## src/rtl/elevator_pkg.sv

```systemverilog
// -----------------------------------------------------------------------------
// elevator_pkg
// Shared definitions for the elevator controller slice.
//   DEFAULT_BUTTONS_WIDTH : number of floors served (one bit per floor)
//   floor_vec_t           : one bit per floor, bit i = floor i
//   latch_next()          : next value of a sticky request vector; a clear
//                           overrides a press on the same edge
// -----------------------------------------------------------------------------
package elevator_pkg;

    localparam int unsigned DEFAULT_BUTTONS_WIDTH = 32'd8;

    typedef logic [DEFAULT_BUTTONS_WIDTH-1:0] floor_vec_t;

    // Sticky set, clear has priority over set.
    function automatic floor_vec_t latch_next(
        input floor_vec_t active,
        input floor_vec_t btn,
        input floor_vec_t clr
    );
        return (active | btn) & ~clr;
    endfunction

endpackage : elevator_pkg

```

## src/rtl/request_latch.sv

```systemverilog
// -----------------------------------------------------------------------------
// request_latch
// One request channel: WIDTH independent sticky bits. A bit is set by its
// button sampled high on a clock edge and cleared by its inactivate sampled
// high on an edge; clear wins when both are high.
// Ports:
//   clk        : system clock, rising edge
//   rst_n      : asynchronous active-low reset, clears every bit
//   enable     : updates allowed (low while reset release is being synchronised)
//   btn        : level button inputs, 1 = pressed
//   inactivate : level per-bit clear, 1 = clear
//   active     : pending requests, straight from flops
// -----------------------------------------------------------------------------
module request_latch
    import elevator_pkg::*;
#(
    parameter int unsigned WIDTH = DEFAULT_BUTTONS_WIDTH
) (
    input  logic             clk,
    input  logic             rst_n,
    input  logic             enable,
    input  logic [WIDTH-1:0] btn,
    input  logic [WIDTH-1:0] inactivate,
    output logic [WIDTH-1:0] active
);

    logic [WIDTH-1:0] active_r;
    logic [WIDTH-1:0] active_nxt_s;

    // Next-state: sticky set with clear priority, hold while updates are disabled.
    always_comb begin
        active_nxt_s = active_r;
        if (enable) begin
            active_nxt_s = (active_r | btn) & ~inactivate;
        end else begin
            active_nxt_s = active_r;
        end
    end

    // Request state register.
    always_ff @(posedge clk or negedge rst_n) begin
        if (!rst_n) begin
            active_r <= {WIDTH{1'b0}};
        end else begin
            active_r <= active_nxt_s;
        end
    end

    assign active = active_r;

endmodule : request_latch

```

## src/rtl/buttons.sv

```systemverilog
// -----------------------------------------------------------------------------
// buttons
// Request-latch block between the elevator button banks and the scheduler.
// Holds in-car, hall-up and hall-down requests as sticky bits until the
// scheduler clears them after serving the floor.
// Ports:
//   clk                        : system clock, rising edge
//   reset                      : asynchronous active-low reset
//   btn_in                     : in-car floor buttons (level)
//   btn_up_out                 : hall up-call buttons (level)
//   btn_down_out               : hall down-call buttons (level)
//   inactivate_in_levels       : per-floor clear, in-car requests
//   inactivate_out_up_levels   : per-floor clear, up-call requests
//   inactivate_out_down_levels : per-floor clear, down-call requests
//   active_in_levels           : pending in-car requests (registered)
//   active_out_up_levels       : pending up-call requests (registered)
//   active_out_down_levels     : pending down-call requests (registered)
// Reset asserts asynchronously; its release is passed through two flops so
// the request channels start updating cleanly on a clock edge. Hall up at the
// top floor and down at floor 0 are latched like any other bit; filtering
// them belongs to the scheduler.
// -----------------------------------------------------------------------------
module buttons
    import elevator_pkg::*;
#(
    parameter int unsigned BUTTONS_WIDTH = DEFAULT_BUTTONS_WIDTH
) (
    input  logic                     clk,
    input  logic                     reset,
    input  logic [BUTTONS_WIDTH-1:0] btn_in,
    input  logic [BUTTONS_WIDTH-1:0] btn_up_out,
    input  logic [BUTTONS_WIDTH-1:0] btn_down_out,
    input  logic [BUTTONS_WIDTH-1:0] inactivate_in_levels,
    input  logic [BUTTONS_WIDTH-1:0] inactivate_out_up_levels,
    input  logic [BUTTONS_WIDTH-1:0] inactivate_out_down_levels,
    output logic [BUTTONS_WIDTH-1:0] active_in_levels,
    output logic [BUTTONS_WIDTH-1:0] active_out_up_levels,
    output logic [BUTTONS_WIDTH-1:0] active_out_down_levels
);

    logic [1:0] rst_sync_r;
    logic       run_en_s;

    // Reset-release synchroniser: clears at once, releases after two edges.
    always_ff @(posedge clk or negedge reset) begin
        if (!reset) begin
            rst_sync_r <= 2'b00;
        end else begin
            rst_sync_r <= {rst_sync_r[0], 1'b1};
        end
    end

    assign run_en_s = rst_sync_r[1];

    request_latch #(
        .WIDTH (BUTTONS_WIDTH)
    ) u_latch_in (
        .clk        (clk),
        .rst_n      (reset),
        .enable     (run_en_s),
        .btn        (btn_in),
        .inactivate (inactivate_in_levels),
        .active     (active_in_levels)
    );

    request_latch #(
        .WIDTH (BUTTONS_WIDTH)
    ) u_latch_up (
        .clk        (clk),
        .rst_n      (reset),
        .enable     (run_en_s),
        .btn        (btn_up_out),
        .inactivate (inactivate_out_up_levels),
        .active     (active_out_up_levels)
    );

    request_latch #(
        .WIDTH (BUTTONS_WIDTH)
    ) u_latch_down (
        .clk        (clk),
        .rst_n      (reset),
        .enable     (run_en_s),
        .btn        (btn_down_out),
        .inactivate (inactivate_out_down_levels),
        .active     (active_out_down_levels)
    );

endmodule : buttons

```

## config.mk

```make
export PLATFORM = asap7
export DESIGN_NAME = buttons
export DESIGN_NICKNAME = d
export VERILOG_FILES = /design/src/rtl/elevator_pkg.sv /design/src/rtl/request_latch.sv /design/src/rtl/buttons.sv
export SDC_FILE = /design/constraint.sdc
export NUM_CORES = 1
export LEC_CHECK = 0
export BUFFER_PORTS_ARGS = -buffer_cell BUFx2_ASAP7_75t_R
export CELL_PAD_IN_SITES_DETAIL_PLACEMENT = 1
export CELL_PAD_IN_SITES_GLOBAL_PLACEMENT = 1
export CORE_UTILIZATION = 25
export CORNER = BC
export DETAILED_ROUTE_END_ITERATION = 12
export HOLD_SLACK_MARGIN = 5.0
export PLACE_DENSITY_LB_ADDON = 0.1
export SLEW_MARGIN = 25
export SYNTH_ARGS = -nofsm -noshare
export SYNTH_HDL_FRONTEND = slang
export SYNTH_HIERARCHICAL = 1
export SYNTH_MINIMUM_KEEP_SIZE = 0
export SYNTH_SLANG_ARGS = --single-unit
```

## constraint.sdc

```tcl
# times in ps, capacitances in fF
create_clock -name clk -period 180 [get_ports clk]
set_clock_uncertainty 20 [all_clocks]
set_input_delay 36 -clock clk [delete_from_list [all_inputs] [get_ports clk]]
set_output_delay 36 -clock clk [all_outputs]
set_load 0.5 [all_outputs]
```

==> impl_metrics.sql, run 1 <==
INSERT INTO impl_metrics (metric_group, metric, value, unit) VALUES
('power_and_ir_drop', 'pwr_density_cell', '14900', 'nW/um^2'),
('cells_and_area', 'insertedDiodeCount', '0', ''),
('power_and_ir_drop', 'worst_ir_drop_vdd', '0.00319', 'V'),
('synthesis', 'ys_ff_latch', '26', ''),
('timing', 'setup_violations', '0', ''),
('floorplanning', 'fp-row-count', '31', ''),
('min_path', 'timing.hold.worst.class', 'in2async', ''),
('worst_setup_path', 'reg2reg_setup_slack', '18', 'ps'),
('drt', 'first_pass_iters', '3', ''),
('synthesis', 'ys_warn_count', '35', ''),
('synthesis', 'synth_most_common_cell', 'DFFASRHQNx1', ''),
('clock_tree', 'cts_root_buf', 'BUFx2', ''),
('drt', 'post_drt_wl_per_cell', '1.38', 'um'),
('worst_setup_path', 'worstPathMaxFanout', '2', ''),
('grt', 'globalRouteTotalUtil', '5.89', '%'),
('drt', 'drc_errors', '0', ''),
('cells_and_area', 'area.growth.synth_to_final', '79.3', '%'),
('timing', 'fin_setup_tns', '0', 'ps'),
('floorplanning', 'io_pins', '74', ''),
('clock_tree', 'numCtsBuffers', '3', ''),
('clock_tree', 'cts_repair_resize_count', '0', ''),
('drt', 'drt-total-wl', '506', 'um'),
('placement', 'dp.cells', '265', ''),
('worst_setup_path', 'endpoint', 'active_in_levels[7]', ''),
('drt', 'post_drt_via_cell_ratio', '4.71', ''),
('timing', 'max_slew.worst_pin.slew', '89.6', 'ps'),
('worst_setup_path', 'worst_setup_path_start_kind', 'flop', ''),
('clock_tree', 'clkSlewWorstSetupHoldPaths', '30', 'ps'),
('drt', 'detailedRoute.firstIterationViolations', '10', ''),
('clock_tree', 'worst_skew_pair.late_latency', '36', 'ps'),
('timing', 'fmax', '5990', 'MHz'),
('worst_setup_path', 'worstRegToRegCells', '5', ''),
('timing', 'minimum_period_implied_by_the_final_worst_setup_slack', '167', 'ps'),
('timing', 'finalHoldViolations', '0', ''),
('synthesis', 'ys_top_cells_by_count', 'DFFASRHQNx1, AOI22x1, INVx1', ''),
('synthesis', 'synth-async-reset-ratio', '100', '%'),
('grt', 'first_global_vias', '1991', ''),
('floorplanning', 'die_x', '10.6', 'um'),
('timing', 'rsz0062_at_grt', 'false', ''),
('clock_tree', 'post-cts-setup-buffers', '0', ''),
('timing', 'finalMaxSlewViolations', '0', ''),
('synthesis', 'netlist_instances', '110', ''),
('clock_tree', 'clock_sinks', '26', ''),
('worst_setup_path', 'cp_arrival', '111', 'ps'),
('cells_and_area', 'post_route_cells_drive_above_1_share', '60.9', '%'),
('worst_setup_path', 'crit_start', 'u_latch_in/active[7]', ''),
('synthesis', 'synthDistinctLibCells', '9', ''),
('synthesis', 'netlist_top_cells_area', 'DFFASRHQNx1, AOI22x1, NAND2x1', ''),
('floorplanning', 'die-area', '112', 'um^2'),
('drt', 'vias', '1723', ''),
('floorplanning', 'die-height', '10.6', 'um'),
('clock_tree', 'clock_tree.buffer_depth', '2', ''),
('grt', 'grt_max_degree', '27', ''),
('placement', 'detailedPlacementHpwl', '347', 'um'),
('power_and_ir_drop', 'power_leakage', '14.8', 'nW'),
('worst_setup_path', 'crit_required', '124', 'ps'),
('worst_setup_path', 'worstSetupPathType', 'reg2out', ''),
('clock_tree', 'tritoncts_clock_tree', 'built', ''),
('grt', 'grt.overflow.total', '0', ''),
('placement', 'globalplace.congestion', '0.499', ''),
('placement', 'placement.io_buffers', '73', ''),
('cells_and_area', 'num-fill-cells', '539', ''),
('synthesis', 'synth.top_cell.area_share', '53.6', '%'),
('timing', 'min_period_over_period', '92.7', '%'),
('drt', 'drt.antenna.violating_nets', '0', ''),
('cells_and_area', 'stdcell_count', '366', ''),
('synthesis', 'dominant_register_cell_in_the_synthesized_netlist', 'DFFASRHQNx1', ''),
('floorplanning', 'initial_core_util', '25.8', '%'),
('synthesis', 'postSynthAreaPerCell', '0.167', 'um^2'),
('flow_run', 'maxCapViolCount', '0', ''),
('worst_setup_path', 'setup.worst_path.end_class', 'output pin', ''),
('clock_tree', 'cts-htree-levels', '1', ''),
('timing', 'max_slew_margin', '72.0', '%'),
('floorplanning', 'core', '71.4', 'um^2'),
('grt', 'grt_pass1_wl', '848', 'um'),
('worst_setup_path', 'r2r_start', 'rst_sync_r[1]', ''),
('synthesis', 'synth_largest_area_cell', 'DFFASRHQNx1', ''),
('worst_setup_path', 'timing.rr.end', 'u_latch_up/active[4]', ''),
('synthesis', 'synth_area', '18.4', 'um^2'),
('status', 'run_status', 'finished clean', ''),
('cells_and_area', 'finalNetCount', '356', ''),
('synthesis', 'register_area_share_after_synthesis', '53.6', '%');
==> stage by stage <==
stage	setup slack [ps]	hold WS [ps]	cell area [um^2]	utilization [%]	power [mW]
global placement	38.6	15.6	25.6	35.9	0.349
finish	13.1	9.10	33.0	46.2	0.490
floorplan	42.8	-0.903	19.4	-	0.291
detailed placement	37.4	15.8	25.6	35.9	0.351
global route	8.05	9.36	33.0	46.2	0.511
CTS	12.3	5.42	32.9	46.1	0.494
==> registers in the layout, summed over array words and instances (netlist names) <==
signal	flops
u_latch_in/active	8
u_latch_down/active	8
u_latch_up/active	8
rst_sync_r	2
==> placed cells by master, fill, tap and decap left out <==
cell type / Yosys / final
AOI22x1: 24 / 24
BUFx2: 0 / 174
BUFx3: 0 / 2
BUFx6f: 3 / 1
DFFASRHQNx1: 26 / 26
INVx1: 24 / 24
INVx3: 2 / 2
NAND2x1: 18 / 18
NAND2x2: 6 / 6
TIEHIx1: 4 / 27
==> layout make-up <==
| class | count | area, um^2 | share of cell area (%) |
|---|---|---|---|
| Timing Repair Buffer | 174 | 12.8 | 38.8 |
| Sequential cell | 26 | 9.86 | 29.9 |
| Multi-Input combinational cell | 48 | 5.95 | 18.0 |
| Tap cell | 62 | 1.81 | 5.48 |
| Inverter | 26 | 1.20 | 3.62 |
| Tie cell | 27 | 1.18 | 3.58 |
| Clock buffer | 3 | 0.219 | 0.663 |
==> worst min-delay path by stage <==
stage / startpoint / to / slack (ps)
after detailed placement: rst_sync_r[0] / rst_sync_r[1] / 16
after global placement: rst_sync_r[0] / rst_sync_r[1] / 16
after CTS: btn_up_out[0] / u_latch_up/active[0] / 5
after global routing: reset / u_latch_down/active[1] / 9
after floorplan: reset / rst_sync_r[0] / -0.9
final: reset / u_latch_down/active[1] / 9
==> cells by family (layout without fill, tap and decap cells) <==
group / after synthesis / in the layout / synth area share (%)
other cells: 4 / 27 / 0.951
buf+inv: 32 / 203 / 13.2
compound gates: 24 / 24 / 19.0
simple gates: 24 / 24 / 13.3
flops: 26 / 26 / 53.6
==> metal layers <==
metal	vias to the layer above	track usage, %	wire (um)
M3	78	13.8	271
M7	-	0	0
M1	703	-	-
M4	45	1.90	32
M6	0	0	0
M2	897	10.4	170
M5	0	2.28	31
==> worst max-delay path: stages (launching register included) <==
cell and delay, ps:
DFFASRHQNx1 52, INVx1 9, BUFx2 13
==> repair_timing <==
action,4_1_cts,5_1_grt
hold buffers,97,1
endpoints found under the setup margin,0,0
endpoints found under the hold margin,50,1
==> power breakdown <==
group	leakage [nW]	switching [mW]	internal [mW]	total (mW)
Sequential	3.05	0.0208	0.204	0.225
Clock	0.130	0.0620	0.0230	0.0850
Combinational	11.6	0.0726	0.108	0.180
Total	14.8	0.155	0.335	0.490
Power figures use the tool's default switching activity.
==> inputs of run 2 (changes only) <==
Settings changed: CORE_ASPECT_RATIO set to 0.6, CORE_MARGIN set to 1, SKIP_LAST_GASP set to 1.
==> run 2 against run 1 <==
Net effect: hold slack worse by 3.2 ps; combinational power about the same; sequential cell count did not move; core utilization shrank 0.33 points; wire length grew 0.20%; critical path type unchanged.
==> impl_metrics.sql, run 2 (synthesis results as in run 1) <==
INSERT INTO impl_metrics (metric_group, metric, value, unit) VALUES
('status', 'run_status', 'finished clean', ''),
('timing', 'finalMaxSlewViolations', '0', ''),
('cells_and_area', 'final_cell_mix', 'BUFx2, TIEHIx1, DFFASRHQNx1', ''),
('worst_setup_path', 'timing.rr.end', 'u_latch_down/active[0]', ''),
('cells_and_area', 'post_route_cells_drive_above_1_share', '61.0', '%'),
('worst_setup_path', 'reg2reg_setup_slack', '18', 'ps'),
('drt', 'first_pass_iters', '2', ''),
('power_and_ir_drop', 'reg_power_share', '43.6', '%'),
('grt', 'globalRouteTotalUtil', '5.78', '%'),
('worst_setup_path', 'worstRegToRegCells', '5', ''),
('grt', 'grt.overflow.total', '0', ''),
('drt', 'route.layer.m2.wl', '164', 'um'),
('placement', 'detailedPlacementHpwl', '337', 'um'),
('timing', 'fmax', '5870', 'MHz'),
('power_and_ir_drop', 'power.switching', '0.161', 'mW'),
('timing', 'minimum_period_implied_by_the_final_worst_setup_slack', '170', 'ps'),
('drt', 'drc_errors', '0', ''),
('cells_and_area', 'num-fill-cells', '525', ''),
('timing', 'finalHoldViolations', '0', ''),
('clock_tree', 'clock_tree.buffer_depth', '2', ''),
('clock_tree', 'tritoncts_clock_tree', 'built', ''),
('timing', 'setup_violations', '0', ''),
('floorplanning', 'fp-row-count', '24', ''),
('timing', 'min_period_over_period', '94.6', '%'),
('clock_tree', 'cts_root_buf', 'BUFx4', ''),
('timing', 'max_slew_margin', '71.6', '%'),
('grt', 'grt_max_degree', '27', ''),
('timing', 'fin_setup_tns', '0', 'ps'),
('worst_setup_path', 'worst_setup_path_start_kind', 'flop', ''),
('clock_tree', 'clock_sinks', '26', ''),
('power_and_ir_drop', 'p_clk_share', '21.5', '%'),
('cells_and_area', 'utilization_after_layout', '45.9', '%'),
('min_path', 'timing.hold.worst.class', 'in2async', ''),
('flow_run', 'maxCapViolCount', '0', ''),
('power_and_ir_drop', 'pwr_density_cell', '15800', 'nW/um^2'),
('timing', 'rsz0062_at_grt', 'false', ''),
('clock_tree', 'numCtsBuffers', '3', ''),
('cells_and_area', 'finalInstanceArea', '32.7', 'um^2'),
('cells_and_area', 'finalNetCount', '356', ''),
('drt', 'detailedRoute.firstIterationViolations', '21', ''),
('clock_tree', 'worst_skew_pair.late_latency', '41', 'ps'),
('clock_tree', 'clkSlewWorstSetupHoldPaths', '21', 'ps'),
('worst_setup_path', 'worstSetupPathType', 'reg2out', ''),
('grt', 'grt_pass1_wl', '835', 'um'),
('drt', 'post_drt_via_cell_ratio', '4.97', ''),
('timing', 'max_slew.worst_pin.slew', '91.0', 'ps'),
('placement', 'globalplace.congestion', '0.515', ''),
('floorplanning', 'io_pins', '74', ''),
('power_and_ir_drop', 'worst_ir_drop_vdd', '0.00615', 'V'),
('worst_setup_path', 'worstPathMaxFanout', '2', ''),
('drt', 'detailroute.wirelength.m4', '47', 'um'),
('cells_and_area', 'layout.area.seq', '9.86', 'um^2'),
('worst_setup_path', 'setup.worst_path.end_class', 'output pin', ''),
('drt', 'drt.antenna.violating_nets', '0', ''),
('floorplanning', 'die_x', '13.1', 'um'),
('power_and_ir_drop', 'power_leakage', '14.9', 'nW'),
('worst_setup_path', 'crit_required', '124', 'ps'),
('placement', 'placement.io_buffers', '73', ''),
('cells_and_area', 'area.growth.synth_to_final', '78.0', '%'),
('drt', 'drt-total-wl', '507', 'um'),
('floorplanning', 'initial_core_util', '25.8', '%'),
('floorplanning', 'die-area', '113', 'um^2'),
('worst_setup_path', 'r2r_start', 'rst_sync_r[1]', ''),
('drt', 'm3RoutedLength', '251', 'um'),
('power_and_ir_drop', 'proportion_of_total_power_due_to_net_switching', '31.2', '%'),
('drt', 'post_drt_wl_per_cell', '1.44', 'um'),
('drt', 'vias', '1753', ''),
('clock_tree', 'cts-htree-levels', '1', ''),
('floorplanning', 'die-height', '8.65', 'um'),
('placement', 'postPlaceCellArea', '25.2', 'um^2'),
('cells_and_area', 'insertedDiodeCount', '0', ''),
('power_and_ir_drop', 'power.internal', '0.355', 'mW'),
('grt', 'first_global_vias', '1906', ''),
('power_and_ir_drop', 'power_frac_comb', '34.9', '%'),
('floorplanning', 'core', '71.4', 'um^2'),
('cells_and_area', 'multi_input_area', '5.95', 'um^2'),
('cells_and_area', 'mostFrequentLayoutCell', 'BUFx2', ''),
('worst_setup_path', 'cp_arrival', '114', 'ps'),
('clock_tree', 'cts_repair_resize_count', '0', '');
run 2: how the worst max path moves through the flow:
stage                    startpoint                      to  slack, ps  cells after the start
3_3_place_gp          rst_sync_r[1]    u_latch_in/active[1]         38                      4
3_5_place_dp          rst_sync_r[1]    u_latch_in/active[1]         37                      4
2_1_floorplan         rst_sync_r[1]  u_latch_down/active[2]         43                      5
5_1_grt        u_latch_in/active[0]     active_in_levels[0]          5                      2
4_1_cts        u_latch_in/active[7]     active_in_levels[7]         10                      2
6_report       u_latch_in/active[0]     active_in_levels[0]         10                      2
run 2: timing repair:
action / CTS / global route
hold endpoints to repair: 50 / 0
setup buffers: 0 / 0
hold buffers: 98 / 0
run 2: stage by stage:
step                      worst slack [ps]  hold WS, ps  power [mW]  instances
after global routing                  5.12         9.42       0.538        353
after CTS                             10.1         8.16       0.522        353
final                                 9.73         5.85       0.516        353
after detailed placement              36.7         14.6       0.350        251
after global placement                38.3         14.4       0.349        251
after floorplan                       42.8       -0.903       0.291        133
run 2: per-layer routing:
metal | GRT usage, % | share of wire, % | vias to the layer above
M7 | 0 | 0 | -
M3 | 12.3 | 50 | 95
M1 | - | - | 704
M6 | 0 | 0 | 0
M4 | 2.41 | 9.3 | 48
M5 | 3.24 | 8.7 | 0
M2 | 10.2 | 32 | 906
run 2: worst max-delay path, cell delays in order (launching register included):
cell         delay [ps]
DFFASRHQNx1          49
INVx1                10
BUFx2                14
run 2: final cells by class:
| cell class | count | share of cell area, % |
|---|---|---|
| Clock inverter | 1 | 0.223 |
| Sequential cell | 26 | 30.1 |
| Inverter | 26 | 3.65 |
| Tie cell | 27 | 3.61 |
| Multi-Input combinational cell | 48 | 18.2 |
| Timing Repair Buffer | 174 | 39.0 |
| Tap cell | 48 | 4.27 |
| Clock buffer | 3 | 0.935 |
run 2: power groups by stage:
stage	combinational [mW]	sequential (mW)	clock [mW]
after global placement	0.119	0.230	0
after global routing	0.190	0.227	0.121
after CTS	0.180	0.225	0.117
after floorplan	0.0637	0.227	0
final	0.180	0.225	0.111
after detailed placement	0.120	0.230	0
==> inputs of run 3 (changes only) <==
Settings changed: ABC_AREA set to 1.
==> run 3 against run 2 <==
Net effect: global-route usage fell by 0.30 points; die area rose by 2.7%; final cell count rose by 6.5%; synthesized area rose by 3.3%; core utilization rose by 1.1 points; sequential share of layout area fell by 1.2 points; first-iteration DRC count rose by 29%.
==> impl_metrics.sql, run 3 <==
INSERT INTO impl_metrics (metric_group, metric, value, unit) VALUES
('status', 'run_status', 'finished clean', ''),
('worst_setup_path', 'worstPathMaxFanout', '2', ''),
('timing', 'max_slew.worst_pin.slew', '88.8', 'ps'),
('worst_setup_path', 'cp_cell_sequence', 'INVx1, BUFx2', ''),
('drt', 'detailedRoute.firstIterationViolations', '27', ''),
('synthesis', 'synth_area', '19.0', 'um^2'),
('drt', 'post_drt_wl_per_cell', '1.29', 'um'),
('cells_and_area', 'post_route_cells_drive_above_1_share', '61.9', '%'),
('timing', 'fin_setup_tns', '0', 'ps'),
('drt', 'drt-total-wl', '484', 'um'),
('timing', 'setup_violations', '0', ''),
('worst_setup_path', 'r2r_start', 'rst_sync_r[1]', ''),
('drt', 'post_drt_via_cell_ratio', '4.79', ''),
('clock_tree', 'numCtsBuffers', '3', ''),
('drt', 'drt.antenna.violating_nets', '0', ''),
('grt', 'first_global_vias', '1961', ''),
('clock_tree', 'cts-hold-fix-buffers', '98', ''),
('timing', 'minimum_period_implied_by_the_final_worst_setup_slack', '169', 'ps'),
('grt', 'grt_max_degree', '33', ''),
('drt', 'vias', '1800', ''),
('worst_setup_path', 'worstSetupPathType', 'reg2out', ''),
('cells_and_area', 'insertedDiodeCount', '0', ''),
('placement', 'detailedPlacementHpwl', '330', 'um'),
('clock_tree', 'worst_skew_pair.late_latency', '39', 'ps'),
('grt', 'grt.overflow.total', '0', ''),
('clock_tree', 'post-cts-setup-buffers', '0', ''),
('floorplanning', 'fp-row-count', '24', ''),
('synthesis', 'postSynthAreaPerCell', '0.145', 'um^2'),
('synthesis', 'synth-async-reset-ratio', '100', '%'),
('cells_and_area', 'area.growth.synth_to_final', '79.7', '%'),
('power_and_ir_drop', 'pwr_density_cell', '15700', 'nW/um^2'),
('worst_setup_path', 'setup.worst_path.end_class', 'output pin', ''),
('synthesis', 'synth.top_cell.area_share', '51.8', '%'),
('synthesis', 'synth_most_common_cell', 'DFFASRHQNx1', ''),
('cells_and_area', 'num-fill-cells', '546', ''),
('floorplanning', 'die-area', '116', 'um^2'),
('floorplanning', 'initial_core_util', '26.1', '%'),
('synthesis', 'ys_top_cells_by_count', 'DFFASRHQNx1, AOI21x1, INVx1, NAND2x1, AND2x2', ''),
('clock_tree', 'cts_root_buf', 'BUFx4', ''),
('synthesis', 'dominant_register_cell_in_the_synthesized_netlist', 'DFFASRHQNx1', ''),
('grt', 'globalRouteTotalUtil', '5.47', '%'),
('drt', 'drc_errors', '0', ''),
('timing', 'final.hold.worst_slack', '7.54', 'ps'),
('timing', 'rsz0062_at_grt', 'false', ''),
('clock_tree', 'tritoncts_clock_tree', 'built', ''),
('timing', 'finalHoldViolations', '0', ''),
('cells_and_area', 'mostFrequentLayoutCell', 'BUFx2', ''),
('placement', 'placement.io_buffers', '73', ''),
('floorplanning', 'io_pins', '74', ''),
('timing', 'min_period_over_period', '93.8', '%'),
('worst_setup_path', 'cp_arrival', '113', 'ps'),
('floorplanning', 'core', '72.8', 'um^2'),
('worst_setup_path', 'crit_start', 'u_latch_up/active[3]', ''),
('flow_run', 'maxCapViolCount', '0', ''),
('floorplanning', 'die_x', '13.3', 'um'),
('clock_tree', 'cts-htree-levels', '1', ''),
('worst_setup_path', 'worst_path_dominant_cell_family', 'flip-flops', ''),
('cells_and_area', 'finalNetCount', '379', ''),
('worst_setup_path', 'crit_slowest_cell', 'DFFASRHQNx1', ''),
('synthesis', 'synth_largest_area_cell', 'DFFASRHQNx1', ''),
('placement', 'globalplace.congestion', '0.490', ''),
('timing', 'fmax', '5930', 'MHz'),
('min_path', 'timing.hold.worst.class', 'in2async', ''),
('grt', 'grt_pass1_wl', '831', 'um'),
('worst_setup_path', 'worst_setup_path_start_kind', 'flop', ''),
('synthesis', 'register_area_share_after_synthesis', '51.8', '%'),
('power_and_ir_drop', 'worst_ir_drop_vdd', '0.00666', 'V'),
('floorplanning', 'die-height', '8.76', 'um'),
('synthesis', 'netlist_top_cells_area', 'DFFASRHQNx1, AOI21x1, NAND2x1', ''),
('worst_setup_path', 'critical-path-max-stage-delay', '49', 'ps'),
('power_and_ir_drop', 'power_leakage', '17.1', 'nW'),
('drt', 'first_pass_iters', '2', ''),
('clock_tree', 'clock_tree.buffer_depth', '2', ''),
('cells_and_area', 'final_cell_mix', 'BUFx2, TIEHIx1, DFFASRHQNx1', ''),
('worst_setup_path', 'worstPathBufferInverterCount', '2', ''),
('synthesis', 'synthDistinctLibCells', '9', ''),
('synthesis', 'ys_ff_latch', '26', ''),
('timing', 'finalMaxSlewViolations', '0', ''),
('timing', 'max_slew_margin', '72.3', '%'),
('worst_setup_path', 'crit_required', '124', 'ps'),
('synthesis', 'ys_warn_count', '35', ''),
('clock_tree', 'clkSlewWorstSetupHoldPaths', '21', 'ps'),
('clock_tree', 'cts_repair_resize_count', '0', ''),
('clock_tree', 'clock_sinks', '26', ''),
('synthesis', 'netlist_instances', '131', '');
==> run 3: cell types whose count changed after synthesis <==
cell / delta
AND2x2: +18
AOI21x1: +24
AND2x4: +6
BUFx12f: -3
NAND2x1: +6
NAND2x2: -6
AOI22x1: -24
==> run 3: worst min-delay path: cells and delay by family <==
kind,cells,cell delay (ps)
buffers and inverters,3,61
==> run 3: cell type report <==
class,instances,area [um^2],share of cell area (%)
sequential,26,9.86,28.9
inverter,26,1.20,3.50
timing repair buffer,173,12.7,37.2
tie,27,1.18,3.46
clock buffer,4,0.481,1.41
tap,48,1.40,4.10
multi-input combinational,72,7.35,21.5
==> run 3: stage by stage <==
stage | cells | setup WS, ps | total power [mW] | util [%] | area, um^2
final | 376 | 11.2 | 0.538 | 46.9 | 34.2
after global routing | 376 | 6.08 | 0.560 | 46.9 | 34.2
after CTS | 376 | 11.0 | 0.544 | 46.9 | 34.2
after detailed placement | 274 | 34.8 | 0.354 | 36.5 | 26.5
after global placement | 274 | 36.4 | 0.354 | 36.5 | 26.5
after floorplan | 154 | 39.2 | 0.291 | - | 20.0
==> run 3: routing by layer <==
layer,vias up,GRT usage (%),routed length (um)
M1,750,-,-
M3,91,11.0,225
M5,2,2.60,42
M2,907,10.5,177
M4,50,2.69,39
M6,0,0,0
M7,-,0,0
==> run 3: cells by family after synthesis <==
family                 share of synthesized area (%)
DFF                                             51.8
other                                          0.920
and+or+nand+nor                                 23.9
AOI/OAI and AO/OA                               14.7
buffers and inverters                           8.59
==> run 3: power breakdown <==
group / internal, mW / total, mW / switching (mW)
Clock: 0.0652 / 0.130 / 0.0650
Combinational: 0.113 / 0.183 / 0.0698
Sequential: 0.204 / 0.225 / 0.0201
Total: 0.383 / 0.538 / 0.155
==> run 3: final timing paths <==
check | end | slack [ps] | cells after the start
worst max-delay path | active_out_up_levels[3] | 11 | 2
worst min-delay path | u_latch_in/active[5] | 8 | 3
worst max register to register | u_latch_in/active[0] | 21 | 5
worst min register to register | rst_sync_r[1] | 15 | 1
max in group asynchronous | u_latch_up/active[5] | 111 | 3
min in group clk | u_latch_up/active[6] | 12 | 5
